### config.mk
export PLATFORM = ihp-sg13g2
export DESIGN_NAME = status_flag_unit_flat
export DESIGN_NICKNAME = d
export VERILOG_FILES = /design/src/rtl/status_flag_unit_if.sv /design/src/rtl/status_flag_unit.sv /design/src/flat_wrapper.sv
export SDC_FILE = /design/constraint.sdc
export NUM_CORES = 1
export LEC_CHECK = 0
export ABC_AREA = 1
export BUFFER_PORTS_ARGS = -buffer_cell sg13g2_buf_2
export CORE_MARGIN = 25
export CORE_UTILIZATION = 55
export DETAILED_ROUTE_END_ITERATION = 7
export PLACE_DENSITY = 0.8
export SLEW_MARGIN = 20
export SYNTH_ARGS = -nofsm -noshare
export SYNTH_HDL_FRONTEND = slang
export SYNTH_SLANG_ARGS = --single-unit
### constraint.sdc
create_clock -name clk -period 2.1 [get_ports clk]
set_input_delay 0.21 -clock clk [delete_from_list [all_inputs] [get_ports clk]]
set_output_delay 0.21 -clock clk [all_outputs]
set_load 0.02 [all_outputs]
### src/rtl/status_flag_unit_if.sv
// Bundles the ALU-side flag inputs, checkpoint controls and status outputs of status_flag_unit.
// The master drives the requests and the slave (the flag unit) drives the results.
interface status_flag_unit_if #(
    parameter int FLAG_W = 4,
    parameter int DEPTH  = 4,
    localparam int CNT_W = $clog2(DEPTH + 1)
);
    logic [FLAG_W-1:0] flags_in;
    logic              update;
    logic [FLAG_W-1:0] update_mask;
    logic              ckpt_push;
    logic              ckpt_restore;
    logic              ckpt_discard;
    logic              err_clr;
    logic [FLAG_W-1:0] flags_out;
    logic [FLAG_W-1:0] flags_fwd;
    logic [CNT_W-1:0]  ckpt_count;
    logic              ckpt_full;
    logic              ckpt_empty;
    logic              ckpt_err;

    modport master (
        output flags_in, update, update_mask, ckpt_push, ckpt_restore, ckpt_discard, err_clr,
        input  flags_out, flags_fwd, ckpt_count, ckpt_full, ckpt_empty, ckpt_err
    );

    modport slave (
        input  flags_in, update, update_mask, ckpt_push, ckpt_restore, ckpt_discard, err_clr,
        output flags_out, flags_fwd, ckpt_count, ckpt_full, ckpt_empty, ckpt_err
    );
endinterface

### src/rtl/status_flag_unit.sv
// Architectural condition flags with masked update, same-cycle bypass and a LIFO of
// flag checkpoints for rolling back speculative paths.
module status_flag_unit #(
    parameter int FLAG_W = 4,
    parameter int DEPTH  = 4,
    localparam int CNT_W = $clog2(DEPTH + 1)
) (
    input logic              clk,
    input logic              reset,
    status_flag_unit_if.slave sif
);
    localparam int IDX_W = (DEPTH > 1) ? $clog2(DEPTH) : 1;

    typedef enum logic [1:0] {
        OP_NONE,
        OP_RESTORE,
        OP_DISCARD,
        OP_PUSH
    } op_e;

    logic [FLAG_W-1:0] flags_q, flags_d;
    logic [CNT_W-1:0]  count_q, count_d;
    logic              err_q, err_d;
    logic [FLAG_W-1:0] stack_q [2**IDX_W];

    logic [FLAG_W-1:0] merged;
    logic [FLAG_W-1:0] fwd;
    logic              empty, full, push_en;
    logic [IDX_W-1:0]  top_idx, wr_idx;
    op_e               op;

    assign empty   = (count_q == '0);
    assign full    = (count_q == CNT_W'(DEPTH));
    assign top_idx = IDX_W'(count_q - CNT_W'(1));
    assign wr_idx  = IDX_W'(count_q);

    always_comb begin
        merged = (sif.flags_in & sif.update_mask) | (flags_q & ~sif.update_mask);
        fwd    = (sif.update && !sif.ckpt_restore) ? merged : flags_q;

        // The highest-priority request claims the single stack slot even if it errors.
        op = OP_NONE;
        if (sif.ckpt_restore)      op = OP_RESTORE;
        else if (sif.ckpt_discard) op = OP_DISCARD;
        else if (sif.ckpt_push)    op = OP_PUSH;

        flags_d = sif.update ? merged : flags_q;
        count_d = count_q;
        err_d   = sif.err_clr ? 1'b0 : err_q;
        push_en = 1'b0;

        case (op)
            OP_RESTORE: begin
                if (!empty) begin
                    flags_d = stack_q[top_idx];
                    count_d = count_q - CNT_W'(1);
                end else begin
                    err_d = 1'b1;
                end
            end
            OP_DISCARD: begin
                if (!empty) count_d = count_q - CNT_W'(1);
                else        err_d   = 1'b1;
            end
            OP_PUSH: begin
                if (!full) begin
                    push_en = 1'b1;
                    count_d = count_q + CNT_W'(1);
                end else begin
                    err_d = 1'b1;
                end
            end
            default: ;
        endcase
    end

    always_ff @(posedge clk or negedge reset) begin
        if (!reset) begin
            flags_q <= '0;
            count_q <= '0;
            err_q   <= 1'b0;
        end else begin
            flags_q <= flags_d;
            count_q <= count_d;
            err_q   <= err_d;
        end
    end

    // Checkpoint storage is deliberately left unreset; entries above count are never read.
    always_ff @(posedge clk) begin
        if (push_en) stack_q[wr_idx] <= fwd;
    end

    assign sif.flags_out  = flags_q;
    assign sif.flags_fwd  = fwd;
    assign sif.ckpt_count = count_q;
    assign sif.ckpt_full  = full;
    assign sif.ckpt_empty = empty;
    assign sif.ckpt_err   = err_q;
endmodule

### src/flat_wrapper.sv
// flat-port wrapper written by rule: the top's interface ports become plain ports
module status_flag_unit_flat 
#(
    parameter int FLAG_W = 4,
    parameter int DEPTH  = 4,
    localparam int CNT_W = $clog2(DEPTH + 1)
)
  (clk, reset, sif_flags_in, sif_update, sif_update_mask, sif_ckpt_push, sif_ckpt_restore, sif_ckpt_discard, sif_err_clr, sif_flags_out, sif_flags_fwd, sif_ckpt_count, sif_ckpt_full, sif_ckpt_empty, sif_ckpt_err);
  status_flag_unit_if #(.FLAG_W(FLAG_W), .DEPTH(DEPTH)) sif_i ();
  input logic clk;
  input logic reset;
  input wire logic [$bits(sif_i.flags_in)-1:0] sif_flags_in;
  input wire logic [$bits(sif_i.update)-1:0] sif_update;
  input wire logic [$bits(sif_i.update_mask)-1:0] sif_update_mask;
  input wire logic [$bits(sif_i.ckpt_push)-1:0] sif_ckpt_push;
  input wire logic [$bits(sif_i.ckpt_restore)-1:0] sif_ckpt_restore;
  input wire logic [$bits(sif_i.ckpt_discard)-1:0] sif_ckpt_discard;
  input wire logic [$bits(sif_i.err_clr)-1:0] sif_err_clr;
  output wire logic [$bits(sif_i.flags_out)-1:0] sif_flags_out;
  output wire logic [$bits(sif_i.flags_fwd)-1:0] sif_flags_fwd;
  output wire logic [$bits(sif_i.ckpt_count)-1:0] sif_ckpt_count;
  output wire logic [$bits(sif_i.ckpt_full)-1:0] sif_ckpt_full;
  output wire logic [$bits(sif_i.ckpt_empty)-1:0] sif_ckpt_empty;
  output wire logic [$bits(sif_i.ckpt_err)-1:0] sif_ckpt_err;
  assign sif_i.flags_in = sif_flags_in;
  assign sif_i.update = sif_update;
  assign sif_i.update_mask = sif_update_mask;
  assign sif_i.ckpt_push = sif_ckpt_push;
  assign sif_i.ckpt_restore = sif_ckpt_restore;
  assign sif_i.ckpt_discard = sif_ckpt_discard;
  assign sif_i.err_clr = sif_err_clr;
  assign sif_flags_out = sif_i.flags_out;
  assign sif_flags_fwd = sif_i.flags_fwd;
  assign sif_ckpt_count = sif_i.ckpt_count;
  assign sif_ckpt_full = sif_i.ckpt_full;
  assign sif_ckpt_empty = sif_i.ckpt_empty;
  assign sif_ckpt_err = sif_i.ckpt_err;
  status_flag_unit #(.FLAG_W(FLAG_W), .DEPTH(DEPTH)) u_core (.clk(clk), .reset(reset), .sif(sif_i));
endmodule
==> impl_metrics.tcl, run 1 <==
set metrics [dict create \
    hold_viol 0 \
    worstHoldPathType "input port to flop" \
    arrival_ns 1.01 \
    worstMarginPinSlew_ns 0.272 \
    clkSinkCount 24 \
    rsz0062_at_grt "no" \
    synth.distinct_cells 18 \
    cp-start-kind "flop" \
    total_leakage_power_nw 104 \
    core-area_sq_um 4290 \
    cts.clk_slew.worst_paths_ns 0.07 \
    fin_setup_tns_ns 0 \
    r2r-start "u_core.sif.ckpt_count[1]$_DFFE_PN0P_" \
    die_area_sq_um 13800 \
    core.rowCount 17 \
    synth_top_cell_by_area "dfrbpq_1" \
    clock_latency_ns 0.20 \
    grt_pass1_vias 1233 \
    yosysSeqAreaShare_pct 46.9 \
    synth_area_sq_um 2510 \
    die_w_microns 118 \
    cts_buffers 5 \
    fin_cells 221 \
    vias_per_cell 5.43 \
    grt_max_degree 9 \
    vias 1199 \
    drtIter0Drc 94 \
    initial_utilization_pct 58.5 \
    antenna_cells 0 \
    vdd_drop_max_mv 7.88 \
    relSlewSlack_pct 89.2 \
    cts_setup_buffers 0 \
    synth_top_area_share_pct 46.9 \
    regToRegSetupSlack_ns 1.01 \
    min_from "sif_err_clr" \
    multi_input_area_sq_um 1110 \
    cp-end-kind "primary output" \
    holdPathEnd "u_core.sif.ckpt_err$_DFF_PN0_" \
    clock_skew_ns 0.00601 \
    synth_area_leaders "dfrbpq_1 47%, nand2_1 14%, o21ai_1 8.0%" \
    crit_path_max_fanout 5 \
    avgSynthCellArea_sq_um 14.5 \
    grt-ovfl-total 0 \
    worstReg2RegEnd "u_core.sif.flags_out[3]$_DFF_PN0_" \
    cap_viol_max_count 0 \
    die_y_microns 118 \
    post-route-period-util_pct 58.2 \
    antenna_left 0 \
    antenna_found_initial 0 \
    hpwl_microns 3880 \
    grt.total_usage_pct 5.02 \
    taps 0 \
    setup_violations 0 \
    worstSetupPathType "flop to primary output" \
    fmax_ghz 0.819 \
    post_cts_resize_count 0 \
    cts_buffer_depth 2 \
    root_buffer "buf_2" \
    post-route-min-period_ns 1.22 \
    final-seq-area_sq_um 1180 \
    worstRegToRegCells 6 \
    fillers 231 \
    cts_tree "done" \
    htreeDepth 2 \
    gp_congestion 0.526 \
    final_cell_mix "49 x nand2_1, 33 x buf_2, 24 x dfrbpq_1, 22 x o21ai_1" \
    fin_nets 238 \
    power_density_nw_per_um2 627 \
    detail_route.wl_per_cell_microns 21.5 \
    cts_hold_buf 0 \
    status "completed" \
    ys_warn_count 1 \
    area_growth_pct 12.6 \
    syn_inst 173 \
    drive_gt1_share_pct 25.3 \
    hold_depth 4 \
    total_power_mw 1.77 \
    ys_ff_latch 24 \
    drv_slew 0 \
    final_common_cell "nand2_1" \
    dp.cells 216 \
    drv_fanout 0 \
    drt-total-wl_microns 4750 \
    drc 0 \
    critical_path_required_ns 1.89 \
    first_pass_iters 4 \
    portBuffers 28 \
    io_pins 29 \
    grt_pass1_wl_microns 7740 \
]
==> synth_stat cells (all sizes together) <==
cell and n:
nor2b 3, xnor2 2, a21oi 7, dfrbpq 24
o21ai 22, xor2 1, tiehi 1, inv 18
nor2 13, buf 3, nand2 66, a22oi 2
nor3 1, nand3 10
==> per-layer routing <==
layer	wire length, microns	track usage, %	vias to the layer above
Metal4	84	0	0
Metal5	0	0	-
Metal1	-	-	650
Metal3	1880	7.35	20
Metal2	2790	13.4	529
==> logic make-up (layout without fill, tap and decap cells) <==
group | after synthesis | count (layout) | share of synthesized area, %
simple gates | 93 | 93 | 31.2
compound gates | 31 | 31 | 11.3
flops | 24 | 24 | 46.9
buf+inv | 21 | 54 | 8.53
xor+xnor | 3 | 3 | 1.74
other cells | 1 | 16 | 0.289
==> power by group <==
part	switching, mW	internal (mW)
registers	0.0882	0.902
logic	0.410	0.235
clock network	0.0892	0.0477
==> per-stage QoR <==
step                hold WS [ns]  cell area [sq um]  setup slack, ns  util [%]
global placement           0.281               2780            0.963      64.8
global route               0.239               2830            0.733      65.9
detailed placement         0.283               2780            0.920      64.8
finish                     0.242               2830            0.879      65.9
CTS                        0.231               2830            0.874      65.9
floorplan                  0.266               2620             1.16         -
==> worst max-delay path by stage <==
stage                                          from                        endpoint  slack [ns]  depth (start not counted)
4_1_cts           u_core.sif.flags_out[2]$_DFF_PN0_                sif_flags_fwd[2]        0.87                          5
6_report          u_core.sif.flags_out[3]$_DFF_PN0_                sif_flags_fwd[3]        0.88                          5
2_1_floorplan  u_core.sif.ckpt_count[0]$_DFFE_PN0P_  u_core.stack_q[0][0]$_DFFE_PP_        1.16                          6
3_3_place_gp                             sif_update                sif_flags_fwd[2]        0.96                          7
3_5_place_dp                             sif_update                sif_flags_fwd[3]        0.92                          7
5_1_grt           u_core.sif.flags_out[2]$_DFF_PN0_                sif_flags_fwd[2]        0.73                          5
==> final cells by class <==
cell class | instances | share of cell area (%)
clock buffer | 5 | 1.61
inverter | 18 | 3.53
multi-input combinational | 127 | 39.4
sequential | 24 | 41.6
tie | 16 | 4.11
timing repair buffer | 31 | 9.76
==> sequential cells by signal, indices dropped and copies added, names as in the netlist <==
signal,cells
u_core.sif.ckpt_count,3
u_core.sif.ckpt_err,1
u_core.sif.flags_out,4
u_core.stack_q,16
==> critical path: stages (launching register included) <==
cell and delay, ns:
dfrbpq_1 0.22, inv_1 0.07, o21ai_1 0.16, a21oi_1 0.20, inv_1 0.06, buf_2 0.10
No activity file was read; power rests on OpenSTA's default activity.
==> inputs of run 2 (changes only) <==
CORE_UTILIZATION = 50   (was 55)
PLACE_DENSITY = 0.77   (was 0.8)
clock period = 1.04 ns   (was 2.1 ns; I/O delays follow)
==> run 2 against run 1 <==
  * Register-to-register slack worse by 0.91 ns
  * Setup slack worse by 0.83 ns
  * Largest cell class unchanged
  * Final area is 6.0% higher
  * Sequential share of layout area is 2.2 points lower
  * Critical path depth stayed put
  * Wire length is 0.32% higher
==> impl_metrics.tcl, run 2 (synthesized netlist as in run 1, its figures left out) <==
set metrics [dict create \
    status "completed" \
    setup_violations 0 \
    dpl_cell_area_sq_um 2790 \
    detail_route.wl_per_cell_microns 20.1 \
    root_buffer "buf_4" \
    grt_pass1_vias 1214 \
    vias 1225 \
    cts_buffer_depth 2 \
    area_growth_pct 19.4 \
    drt-total-wl_microns 4770 \
    final_common_cell "nand2_1" \
    gp_congestion 0.513 \
    final_area_sq_um 3000 \
    fillers 281 \
    io_pins 29 \
    taps 0 \
    die_w_microns 121 \
    core-area_sq_um 4770 \
    worstMarginPinSlew_ns 0.290 \
    hold_viol 0 \
    cts.clk_slew.worst_paths_ns 0.04 \
    worstRegToRegCells 7 \
    portBuffers 28 \
    cp-start-kind "flop" \
    antenna_left 0 \
    cap_viol_max_count 0 \
    power_density_nw_per_um2 1270 \
    arrival_ns 0.89 \
    dp_slack_ns 0.0726 \
    final-seq-area_sq_um 1180 \
    power.switching_mw 1.24 \
    worstReg2RegEnd "u_core.sif.flags_out[2]$_DFF_PN0_" \
    initial_utilization_pct 52.6 \
    post-route-period-util_pct 95.6 \
    drv_slew 0 \
    grt_max_degree 9 \
    cts_buffers 5 \
    die_y_microns 121 \
    hold_slack_ns 0.147 \
    swShare_pct 32.5 \
    antenna_cells 0 \
    grt.total_usage_pct 4.52 \
    vdd_drop_max_mv 22.6 \
    clock_latency_ns 0.19 \
    holdPathEnd "u_core.sif.ckpt_err$_DFF_PN0_" \
    path_delay_family "compound AO/OA/AOI/OAI gates" \
    drtIter0Drc 64 \
    grt_pass1_wl_microns 7080 \
    first_pass_iters 4 \
    fin_cells 237 \
    p_seq_share_pct 53.3 \
    final_util_pct 62.8 \
    post-route-min-period_ns 0.994 \
    crit_path_max_fanout 5 \
    cts_hold_buf 0 \
    total_power_mw 3.80 \
    core.rowCount 18 \
    clock_skew_ns 0.00575 \
    regToRegSetupSlack_ns 0.10 \
    path_common_cell "inv_1" \
    vias_per_cell 5.17 \
    layout_setup_ws_ns 0.0460 \
    fin_setup_tns_ns 0 \
    critical_path_required_ns 0.94 \
    cp-end-kind "primary output" \
    regMostFlops "u_core.stack_q" \
    fmax_ghz 1.01 \
    critical_path_buf_inv_count 3 \
    worstSetupPathType "flop to primary output" \
    min_from "sif_err_clr" \
    slowest_stage "dfrbpq_1" \
    r2r-start "u_core.sif.ckpt_count[1]$_DFFE_PN0P_" \
    combPwrFrac_pct 36.9 \
    drv_fanout 0 \
    rsz0062_at_grt "yes" \
    multi_input_area_sq_um 1130 \
    die_area_sq_um 14600 \
    grt-ovfl-total 0 \
    cts_tree "done" \
    worstHoldPathType "input port to flop" \
    htreeDepth 2 \
    hold_depth 4 \
    final_cell_mix "49 x nand2_1, 29 x buf_2, 22 x o21ai_1, 22 x dfrbpq_1, 18 x buf_1" \
    antenna_found_initial 0 \
    crit_chain "inv_1 > o21ai_1 > a21oi_2 > inv_1 > buf_2" \
    fin_nets 254 \
    clkPwrFrac_pct 9.8 \
    max_stage_delay_ns 0.21 \
    total_leakage_power_nw 121 \
    intPower_mw 2.56 \
    largest_register_ff_count 16 \
    drive_gt1_share_pct 26.6 \
    relSlewSlack_pct 88.5 \
    drc 0 \
    dp.cells 217 \
    hpwl_microns 3670 \
    clkSinkCount 24 \
]
## run 2: changes by cell type in the layout (fill, tap and decap cells not counted), sizes merged
| cell | before | now |
|---|---|---|
| buf | 36 | 52 |
## run 2: worst max path at each step
stage / startpoint / to / slack [ns] / depth (start not counted)
floorplan: u_core.sif.ckpt_count[0]$_DFFE_PN0P_ / u_core.stack_q[0][0]$_DFFE_PP_ / 0.1 / 6
global placement: sif_update / sif_flags_fwd[0] / 0.09 / 7
detailed placement: sif_update / sif_flags_fwd[0] / 0.07 / 7
CTS: u_core.sif.flags_out[2]$_DFF_PN0_ / sif_flags_fwd[2] / 0.02 / 5
global route: u_core.sif.flags_out[0]$_DFF_PN0_ / sif_flags_fwd[0] / -0.02 / 5
finish: u_core.sif.flags_out[0]$_DFF_PN0_ / sif_flags_fwd[0] / 0.05 / 5
## run 2: area by class of cell
type | instances | share of cell area [%]
Timing Repair Buffer | 47 | 13.1
Clock buffer | 5 | 2.42
Inverter | 18 | 3.33
Multi-Input combinational cell | 127 | 37.9
Sequential cell | 24 | 39.4
Tie cell | 16 | 3.88
## run 2: timing repair
action                                  CTS  global route
setup buffers                             0            15
pin swaps                                 0             3
gates resized for setup                   4             2
endpoints found under the setup margin    4             4
## run 2: metal layers
layer / GRT usage (%) / routed length [microns] / up-vias
Metal1: - / - / 680
Metal2: 11.4 / 2710 / 533
Metal3: 7.16 / 1980 / 10
Metal4: 0 / 60 / 2
Metal5: 0 / 12 / -
## run 2: tightest hold or removal path, cell delays in order
cell,delay (ns)
buf_2,0.05
inv_1,0.03
a22oi_1,0.08
o21ai_1,0.05
## run 2: power by group through the flow
| stage | logic (mW) | registers [mW] | clock network, mW |
|---|---|---|---|
| 2_1_floorplan | 0.984 | 2.06 | 0 |
| 3_3_place_gp | 1.27 | 2.03 | 0 |
| 3_5_place_dp | 1.30 | 2.03 | 0 |
| 4_1_cts | 1.32 | 2.02 | 0.381 |
| 5_1_grt | 1.56 | 2.06 | 0.419 |
| 6_report | 1.40 | 2.02 | 0.372 |
==> inputs of run 3 (changes only) <==
--- a/config.mk
+++ b/config.mk
@@ -13,2 +13,3 @@
 export PLACE_DENSITY = 0.77
+export SKIP_LAST_GASP = 1
 export SLEW_MARGIN = 20
--- a/constraint.sdc
+++ b/constraint.sdc
@@ -3,2 +3,2 @@
 set_output_delay 0.104 -clock clk [all_outputs]
-set_load 0.02 [all_outputs]
+set_load 0.1 [all_outputs]
==> run 3 against run 2 <==
  * Final area is 10% higher
  * Wire length is 8.4% higher
  * Combinational power is 77% higher
  * Maximum frequency is 0.28% lower
  * Largest power group is now combinational logic
  * Critical path type unchanged
  * Register-to-register slack worse by 0.02 ns
  * Total power is 31% higher
==> impl_metrics.tcl, run 3 (synthesized netlist as in run 1, its figures left out) <==
set metrics [dict create \
    status "completed" \
    worstSetupPathType "flop to primary output" \
    grt_pass1_vias 1265 \
    cts_tree "done" \
    drt-total-wl_microns 5170 \
    drive_gt1_share_pct 31.7 \
    worstReg2RegEnd "u_core.sif.flags_out[2]$_DFF_PN0_" \
    antenna_cells 0 \
    fin_cells 243 \
    fin_nets 257 \
    hold_viol 0 \
    die_area_sq_um 14600 \
    core-area_sq_um 4770 \
    dp_slack_ns 0.0456 \
    antenna_left 0 \
    gp_congestion 0.520 \
    relSlewSlack_pct 91.1 \
    post-route-min-period_ns 0.997 \
    vias_per_cell 5.37 \
    r2r-start "u_core.sif.ckpt_count[0]$_DFFE_PN0P_" \
    layout_setup_ws_ns 0.0432 \
    regMostFlops "u_core.stack_q" \
    drv_fanout 0 \
    hpwl_microns 4180 \
    grt_pass1_wl_microns 7930 \
    drc 0 \
    io_pins 29 \
    antenna_found_initial 0 \
    use_metal2_pct 13.4 \
    power_density_nw_per_um2 1500 \
    cp-start-kind "flop" \
    grt.total_usage_pct 5.02 \
    total_power_mw 4.96 \
    vdd_drop_max_mv 25.9 \
    setup_violations 0 \
    clock_skew_ns 0.00499 \
    cts_buffers 5 \
    die_w_microns 121 \
    dp.cells 223 \
    vias 1304 \
    root_buffer "buf_4" \
    cts_buffer_depth 2 \
    clock_latency_ns 0.19 \
    use_metal3_pct 7.21 \
    htreeDepth 2 \
    critical_path_required_ns 0.94 \
    first_pass_iters 4 \
    largest_register_ff_count 16 \
    cts_hold_buf 0 \
    final_util_pct 69.1 \
    drtIter0Drc 70 \
    setup.worst_path.start "u_core.sif.flags_out[2]$_DFF_PN0_" \
    clkSinkCount 24 \
    arrival_ns 0.89 \
    worstRegToRegCells 7 \
    worstHoldPathType "input port to flop" \
    crit_path_max_fanout 4 \
    total_leakage_power_nw 115 \
    portBuffers 28 \
    fmax_ghz 1.00 \
    post-route-period-util_pct 95.8 \
    drv_slew 0 \
    taps 0 \
    detail_route.wl_per_cell_microns 21.3 \
    area_growth_pct 31.4 \
    die_y_microns 121 \
    grt_use_metal4_pct 0.263 \
    cap_viol_max_count 0 \
    initial_utilization_pct 52.6 \
    grt-ovfl-total 0 \
    rsz0062_at_grt "yes" \
    cp-end-kind "primary output" \
    final_cell_mix "48 x nand2_1, 24 x buf_2, 22 x o21ai_1, 22 x buf_1, 18 x nand2_2" \
    cts.clk_slew.worst_paths_ns 0.05 \
    busiest_layer "Metal2" \
    core.rowCount 18 \
    worstMarginPinSlew_ns 0.222 \
    regToRegSetupSlack_ns 0.08 \
    final_common_cell "nand2_1" \
    grt_max_degree 9 \
    endpoint "sif_flags_fwd[2]" \
]
[run 3: layout make-up]
class	instances	area, sq um
Clock buffer	8	94.3
Timing Repair Buffer	50	642
Inverter	18	118
Fill cell	239	1470
Tie cell	16	116
Sequential cell	24	1190
Multi-Input combinational cell	127	1140
[run 3: metal layers]
metal   share of wire, %  wire length (microns)
Metal5                 0                      0
Metal4               4.3                    223
Metal3                41                   2100
Metal2                55                   2840
[run 3: critical path, cell delays in order, from the launching register on]
cell	delay, ns
dfrbpq_2	0.20
inv_1	0.05
o21ai_1	0.16
a21oi_2	0.13
inv_2	0.07
buf_16	0.09
[run 3: what timing repair did]
item	in CTS	in global routing
setup buffers	0	12
setup endpoints to repair	4	7
gates resized for setup	4	4
pin swaps	0	3
hold endpoints to repair	0	0
[run 3: per-stage QoR]
stage                     hold slack, ns  area [sq um]  TNS [ns]
after floorplan                    0.201          2640    -0.427
after global placement             0.278          3080         0
after detailed placement           0.285          3080         0
after CTS                          0.132          3190  -0.00836
after global routing               0.138          3300   -0.0543
final                              0.142          3300         0
[run 3: worst min-delay path by stage]
| stage | start | end | slack (ns) | depth (start not counted) |
|---|---|---|---|---|
| finish | sif_err_clr | u_core.sif.ckpt_err$_DFF_PN0_ | 0.14 | 4 |
| global route | sif_err_clr | u_core.sif.ckpt_err$_DFF_PN0_ | 0.14 | 4 |
| CTS | sif_err_clr | u_core.sif.ckpt_err$_DFF_PN0_ | 0.13 | 4 |
| detailed placement | u_core.stack_q[1][3]$_DFFE_PP_ | u_core.stack_q[1][3]$_DFFE_PP_ | 0.28 | 2 |
| global placement | u_core.stack_q[0][0]$_DFFE_PP_ | u_core.stack_q[0][0]$_DFFE_PP_ | 0.28 | 2 |
| floorplan | reset | u_core.sif.ckpt_err$_DFF_PN0_ | 0.20 | 0 |
[run 3: power by group]
part	switching (mW)	internal, mW
Sequential	0.210	1.85
Combinational	1.62	0.865
Clock	0.204	0.210
Total	2.03	2.93
